<file path="src/rtl/xbar_config_ctl.sv">
// Configuration controller for a 4x4 crossbar: validates a requested selector
// permutation, waits for a frame boundary, then blanks the outputs around the switch.
module xbar_config_ctl #(
  parameter int BLANK_CYCLES = 4
) (
  input  logic       clk_in,
  input  logic       rst_in,
  input  logic       cfg_valid_in,
  input  logic [7:0] cfg_sel_in,
  output logic       cfg_ready_out,
  input  logic       cfg_abort_in,
  input  logic       frame_sync_in,
  output logic [1:0] xbar_selectors_a,
  output logic [1:0] xbar_selectors_b,
  output logic [1:0] xbar_selectors_c,
  output logic [1:0] xbar_selectors_d,
  output logic       xbar_enable_out,
  output logic       cfg_busy_out,
  output logic       cfg_done_out,
  output logic       cfg_err_out
);

  typedef enum logic [2:0] {IDLE, CHECK, WAIT_SYNC, GATE, BLANK} state_t;

  localparam logic [7:0] IDENTITY   = 8'hE4;
  localparam logic [3:0] BLANK_LOAD = 4'(BLANK_CYCLES);

  state_t     state_reg, state_next;
  logic [7:0] pending_reg, pending_next;
  logic [7:0] sel_reg, sel_next;
  logic [3:0] count_reg, count_next;
  logic       enable_reg, enable_next;
  logic       done_reg, done_next;
  logic       err_reg, err_next;

  // Each field marks the output it claims; a permutation claims all four.
  logic [3:0] field_hit [4];
  logic       pending_legal;

  genvar gi;
  generate
    for (gi = 0; gi < 4; gi++) begin : g_field
      assign field_hit[gi] = 4'b0001 << pending_reg[2*gi +: 2];
    end
  endgenerate

  assign pending_legal = &(field_hit[0] | field_hit[1] | field_hit[2] | field_hit[3]);

  always_ff @(posedge clk_in) begin
    if (rst_in) begin
      state_reg   <= IDLE;
      pending_reg <= IDENTITY;
      sel_reg     <= IDENTITY;
      count_reg   <= 4'd0;
      enable_reg  <= 1'b1;
      done_reg    <= 1'b0;
      err_reg     <= 1'b0;
    end else begin
      state_reg   <= state_next;
      pending_reg <= pending_next;
      sel_reg     <= sel_next;
      count_reg   <= count_next;
      enable_reg  <= enable_next;
      done_reg    <= done_next;
      err_reg     <= err_next;
    end
  end

  always_comb begin
    state_next   = state_reg;
    pending_next = pending_reg;
    sel_next     = sel_reg;
    count_next   = count_reg;
    enable_next  = enable_reg;
    done_next    = 1'b0;
    err_next     = 1'b0;
    case (state_reg)
      IDLE: begin
        if (cfg_valid_in) begin
          pending_next = cfg_sel_in;
          state_next   = CHECK;
        end
      end
      CHECK: begin
        if (!pending_legal) begin
          err_next   = 1'b1;
          state_next = IDLE;
        end else if (pending_reg == sel_reg) begin
          done_next  = 1'b1;
          state_next = IDLE;
        end else begin
          state_next = WAIT_SYNC;
        end
      end
      WAIT_SYNC: begin
        // Abort takes priority over a coincident frame boundary.
        if (cfg_abort_in) begin
          state_next = IDLE;
        end else if (frame_sync_in) begin
          enable_next = 1'b0;
          count_next  = BLANK_LOAD;
          state_next  = GATE;
        end
      end
      GATE: begin
        sel_next   = pending_reg;
        state_next = BLANK;
      end
      BLANK: begin
        if (count_reg <= 4'd1) begin
          enable_next = 1'b1;
          done_next   = 1'b1;
          state_next  = IDLE;
        end else begin
          count_next = count_reg - 4'd1;
        end
      end
      default: state_next = IDLE;
    endcase
  end

  assign cfg_ready_out    = (state_reg == IDLE);
  assign cfg_busy_out     = (state_reg != IDLE);
  assign cfg_done_out     = done_reg;
  assign cfg_err_out      = err_reg;
  assign xbar_enable_out  = enable_reg;
  assign xbar_selectors_a = sel_reg[1:0];
  assign xbar_selectors_b = sel_reg[3:2];
  assign xbar_selectors_c = sel_reg[5:4];
  assign xbar_selectors_d = sel_reg[7:6];

endmodule

</file>
<file path="config.mk">
export PLATFORM = asap7
export DESIGN_NAME = xbar_config_ctl
export DESIGN_NICKNAME = d
export VERILOG_FILES = /design/src/rtl/xbar_config_ctl.sv
export SDC_FILE = /design/constraint.sdc
export NUM_CORES = 1
export LEC_CHECK = 0
export BUFFER_PORTS_ARGS = -buffer_cell BUFx4_ASAP7_75t_R
export CORE_ASPECT_RATIO = 0.9
export CORE_MARGIN = 1.5
export CORE_UTILIZATION = 55
export CORNER = TC
export DETAILED_ROUTE_END_ITERATION = 10
export GPL_TIMING_DRIVEN = 0
export PLACE_DENSITY = 0.84
export SLEW_MARGIN = 15
export SYNTH_ARGS = -nofsm -noshare
export SYNTH_HDL_FRONTEND = slang
export SYNTH_SLANG_ARGS = --single-unit
</file>
<file path="constraint.sdc">
# times in ps, capacitances in fF
create_clock -name clk_in -period 300 [get_ports clk_in]
set_clock_uncertainty 5 [all_clocks]
set_input_delay 60 -clock clk_in [delete_from_list [all_inputs] [get_ports clk_in]]
set_output_delay 60 -clock clk_in [all_outputs]
set_load 5 [all_outputs]
</file>
==> metrics, run 1 <==
ys async rst share=0; clock-pin slew on the worst setup and hold paths=45 ps; Post-synth top cells=27 x INVx1, 26 x DFFHQNx1, 22 x AO21x1, 17 x NAND2x1, 9 x OA211x2; minimum clock period=282 ps; Avg Vias per Cell=6.55; number of H-tree branching levels=1; utilization after layout=0.715; min-delay worst type=input port to flop; first-pass GRT wire length=632 um; proportion of power drawn by the clock network=0.219; vias post-DR=1513; final antenna-violating net count=0; required time at the endpoint of the critical path=235 ps; sequential share of power=0.518; gate count of the mapped netlist=161; total internal power=0.156 mW; number of maximum-capacitance violations=0; HPWL reported at the end of detailed placement=289 um; clk buf depth=2; CP startpoint kind=flop; setup repair after global routing missed its margin=false; switching share of power=0.291; routability congestion estimate from global placement=0.486; synthesized flop and latch total=26; Hold Buf Count CTS=0; count of synthesis-stage warnings from yosys=1; arrival time worst endpoint=217 ps; adder and majority cell fraction of the synthesized area=0; input/output buffers=24; Sink Count=26; wire length after detailed routing=370 um; Leakage=23.7 nW; horizontal die dimension=9.37 um; P per Cell Area=9020 nW/um2; combinational family with the most area after synthesis=compound AO/OA/AOI/OAI gates; remaining max-slew budget at the tightest pin=0.808; Hold Worst Slack=24.5 ps; area occupied by multi-input gates=10.7 um2; WS Path Type=flop to output pin; die height=8.73 um; TritonCTS clock tree=built; total track usage=0.0577; average cell area after synthesis=0.125 um2; maximum operating frequency=3.54 GHz; largest voltage drop on the vdd net=0.00297 V; final number of hold-violating endpoints=0; final routed wire length divided by cell count=1.60 um; total inserted antenna cells=0; clock network latency to the later pin of the worst-skew pair=51 ps; area taken by flip-flops and latches=7.58 um2; Num CTS Buffers=3; area overhead of the layout relative to synthesis=21.4%; critical path capture point type=output pin; DRC Markers=0; Final Cycle Share=0.941; outcome=finished clean; number of detailed-route iterations in the first pass=5; number of nets in the layout=205; area leader, netlist=DFFHQNx1; number of global-route vias before repair=1422; number of endpoints failing setup at the final stage=0; Primary FF master, synth=DFFHQNx1; xor/xnor share of the synthesized area=0.0639; sequential-to-total area share from yosys stat=0.377; ratio of cells with drive above 1 in the final layout=0.382; core footprint=34.1 um2; ports placed on the boundary=26; simple-gate portion of the synthesized area=0.186; Syn Std Cell Area=20.1 um2; largest driver fanout on the critical path=14; row count=20; post-synthesis net count=174; Final TNS setup=0 ps; fraction of the mapped netlist area in compound gates=0.276; clock tree root buffer cell=BUFx2; Slew Limit Fails=0; share of the synthesized area in the top cell type=0.377; maximum number of pins on one net before global-route repair=15; number of distinct library cell variants in the gate-level netlist after synthesis=27; most frequently used cell type in the post-synthesis netlist=INVx1; Die ar.=81.8 um2; measured slew at the worst slew-check pin=61.4 ps; dominant cells by area after synthesis=DFFHQNx1 38%, AO21x1 9.6%, NAND2x1 7.4%; Logic pwr share=0.263; net switching power=0.0641 mW; gr ovfl total=0; count of fill cells added during filler insertion=200; effective utilization at floorplan=0.589; DR iter-0 viols=43; r2r setup slk=28 ps
-- layer usage --
layer / wire [um] / vias up / GRT usage
M7: 0 / - / 0
M6: 0 / 0 / 0
M5: 10 / 0 / 0.0165
M4: 37 / 15 / 0.0204
M3: 174 / 100 / 0.115
M2: 148 / 789 / 0.129
M1: - / 609 / -
-- metrics by stage --
step                      instance area, um2  setup WS, ps  instances  total power [mW]
after detailed placement                23.7          38.3        225             0.176
after global routing                    24.4          8.84        231             0.226
after global placement                  23.7          40.8        225             0.175
after floorplan                         20.1          54.7        161             0.163
final                                   24.4          17.6        231             0.220
after CTS                               24.4          1.94        230             0.221
-- cells in the final DEF (no fill, tap or decap), types with 3 or more instances in the layout --
master and instances:
AND3x1 4, AND4x1 3, AO21x1 22, AO22x1 3
AO33x2 3, BUFx2 8, BUFx3 3, BUFx4 24
DFFHQNx1 26, INVx1 27, NAND2x1 17, NOR2x1 4
OA211x2 9, OA21x2 4, OR2x2 4, OR3x1 4
XNOR2x2 8
-- critical path, stage by stage (launching register included) --
cell and delay, ps:
DFFHQNx1 74, AND3x4 45, INVx1 13, BUFx4 32
-- power groups by stage --
stage / Combinational [mW] / Clock, mW / Sequential [mW]
2_1_floorplan: 0.0448 / 0 / 0.118
3_3_place_gp: 0.0559 / 0 / 0.119
3_5_place_dp: 0.0566 / 0 / 0.119
4_1_cts: 0.0584 / 0.0482 / 0.114
5_1_grt: 0.0606 / 0.0508 / 0.114
6_report: 0.0580 / 0.0481 / 0.114
-- cell type report --
| type | count | share of cell area |
|---|---|---|
| Buffer | 7 | 0.0269 |
| Multi-Input combinational cell | 99 | 0.438 |
| Inverter | 28 | 0.0514 |
| Timing Repair Buffer | 27 | 0.111 |
| Sequential cell | 26 | 0.311 |
| Clock buffer | 4 | 0.0137 |
| Tap cell | 40 | 0.0478 |
-- timing repair --
action                                  in CTS  in global routing
cloned                                       0                  0
setup buffers                                1                  2
resized for setup                            5                  0
endpoints found under the setup margin       2                  1
pin swaps                                    0                  0
-- final timing paths --
kind	startpoint	end	depth (start not counted)
max	state_reg[1]$_SDFFE_PP0P_	cfg_busy_out	3
min reg2reg	count_reg[3]$_SDFFE_PP0P_	count_reg[3]$_SDFFE_PP0P_	1
min	rst_in	sel_reg[5]$_SDFFE_PP1P_	2
max reg2reg	state_reg[1]$_SDFFE_PP0P_	count_reg[2]$_SDFFE_PP0P_	6
-- logic make-up (layout without fill, tap and decap cells) --
logic type      count (synthesis)  after routing
flops                          26             26
compound gates                 50             50
xor+xnor                        8              8
buf+inv                        36             66
simple gates                   41             41
Power figures use the tool's default switching activity.
==> run 2: changes to the inputs <==
--- a/config.mk
+++ b/config.mk
@@ -11,8 +11,8 @@
 export CORE_UTILIZATION = 55
 export CORNER = TC
 export DETAILED_ROUTE_END_ITERATION = 10
-export GPL_TIMING_DRIVEN = 0
 export PLACE_DENSITY = 0.84
+export RECOVER_POWER = 100
 export SLEW_MARGIN = 15
 export SYNTH_ARGS = -nofsm -noshare
 export SYNTH_HDL_FRONTEND = slang
==> metrics, run 2 (synthesis results as in run 1) <==
worst setup path start=state_reg[1]$_SDFFE_PP0P_; HP Start=rst_in; clock tree root buffer cell=BUFx2; post-route cell area=23.8 um2; WS Path Type=flop to output pin; measured slew at the worst slew-check pin=87.3 ps; min-delay worst type=input port to flop; number of detailed-route iterations in the first pass=3; Sink Count=26; count of fill cells added during filler insertion=197; remaining max-slew budget at the tightest pin=0.727; Final Cycle Share=0.959; commonest cells after routing, fill and taps aside=27 x INVx1, 26 x DFFHQNx1, 25 x BUFx4; critical path capture point type=output pin; setup slack after layout=12.3 ps; area occupied by multi-input gates=10.6 um2; Avg Vias per Cell=6.57; area overhead of the layout relative to synthesis=18.4%; number of nets in the layout=200; Slew Limit Fails=0; Logic pwr share=0.256; effective utilization at floorplan=0.589; cell type of the slowest stage on the worst timing path=DFFHQNx1; final routed wire length divided by cell count=1.64 um; largest voltage drop on the vdd net=0.00296 V; DR iter-0 viols=36; required time at the endpoint of the critical path=235 ps; total track usage=0.0575; row count=20; number of global-route vias before repair=1442; largest driver fanout on the critical path=6; overall power of the completed layout=0.217 mW; P per Cell Area=9130 nW/um2; cells along the critical path=AND3x1, INVx1, BUFx4; die height=8.73 um; clock network latency to the later pin of the worst-skew pair=51 ps; area taken by flip-flops and latches=7.58 um2; sequential share of power=0.527; core footprint=34.1 um2; HPWL reported at the end of detailed placement=300 um; final antenna-violating net count=0; outcome=finished clean; maximum number of pins on one net before global-route repair=15; Final TNS setup=0 ps; number of endpoints failing setup at the final stage=0; Hold Buf Count CTS=0; input/output buffers=25; proportion of power drawn by the clock network=0.217; final number of hold-violating endpoints=0; total internal power=0.154 mW; ratio of cells with drive above 1 in the final layout=0.360; TritonCTS clock tree=built; commonest non-fill, non-tap cell in the layout=INVx1; net switching power=0.0625 mW; routability congestion estimate from global placement=0.506; clock-pin slew on the worst setup and hold paths=42 ps; maximum operating frequency=3.48 GHz; arrival time worst endpoint=223 ps; setup repair after global routing missed its margin=false; Die ar.=81.8 um2; number of H-tree branching levels=1; gr ovfl total=0; area after detailed placement=23.5 um2; total inserted antenna cells=0; clk buf depth=2; utilization after layout=0.697; CP startpoint kind=flop; number of maximum-capacitance violations=0; FF-to-FF Start=state_reg[1]$_SDFFE_PP0P_; vias post-DR=1484; Leakage=22.5 nW; ports placed on the boundary=26; post-CTS setup buffer count=0; first-pass GRT wire length=627 um; CTS resizes=0; Max stage delay on crit path=75 ps; minimum clock period=288 ps; wire length after detailed routing=370 um; horizontal die dimension=9.37 um; placement-stage worst setup slack=46.0 ps; Num CTS Buffers=3; switching share of power=0.288; DRC Markers=0
## run 2: cell count changes in the layout (fill, tap and decap cells not counted)
cell | before | now
AND3x1 | 4 | 5
BUFx2 | 8 | 5
BUFx4 | 24 | 25
BUFx3 | 3 | 2
AND3x4 | 1 | 0
BUFx6f | 2 | 0
## run 2: stage by stage
| step | hold WS, ps | instances |
|---|---|---|
| floorplan | 46.5 | 161 |
| global placement | 48.8 | 222 |
| detailed placement | 53.6 | 222 |
| CTS | 25.0 | 226 |
| global route | 25.9 | 226 |
| finish | 26.7 | 226 |
## run 2: area by class of cell
| class | count | area share |
|---|---|---|
| clock buffers | 4 | 0.0141 |
| inverters | 28 | 0.0527 |
| repair buffers | 29 | 0.121 |
| flip-flops and latches | 26 | 0.319 |
| well taps | 40 | 0.0490 |
| multi-input cells | 99 | 0.445 |
## run 2: worst max-delay path: cells and delay by family, from the launching register on
family,cells,cell delay (ps)
flops,1,75
simple gates,1,50
buf+inv,2,46
## run 2: final timing paths
check                               to  slack [ps]  cells after the start
max                       cfg_busy_out          12                      3
min          count_reg[1]$_SDFFE_PP0P_          27                      2
max reg2reg  count_reg[2]$_SDFFE_PP0P_          43                      5
min reg2reg  count_reg[3]$_SDFFE_PP0P_          53                      1
## run 2: power by group through the flow
stage	logic, mW	registers [mW]	clock network (mW)
global route	0.0581	0.115	0.0505
finish	0.0556	0.114	0.0471
global placement	0.0553	0.119	0
CTS	0.0561	0.114	0.0483
detailed placement	0.0559	0.119	0
floorplan	0.0448	0.118	0
## run 2: routing by layer
layer	GRT usage	wire length, um	up-vias
M6	0	0	0
M7	0	0	-
M3	0.116	175	88
M2	0.126	149	782
M1	-	-	599
M5	0.0176	10	0
M4	0.0199	35	15
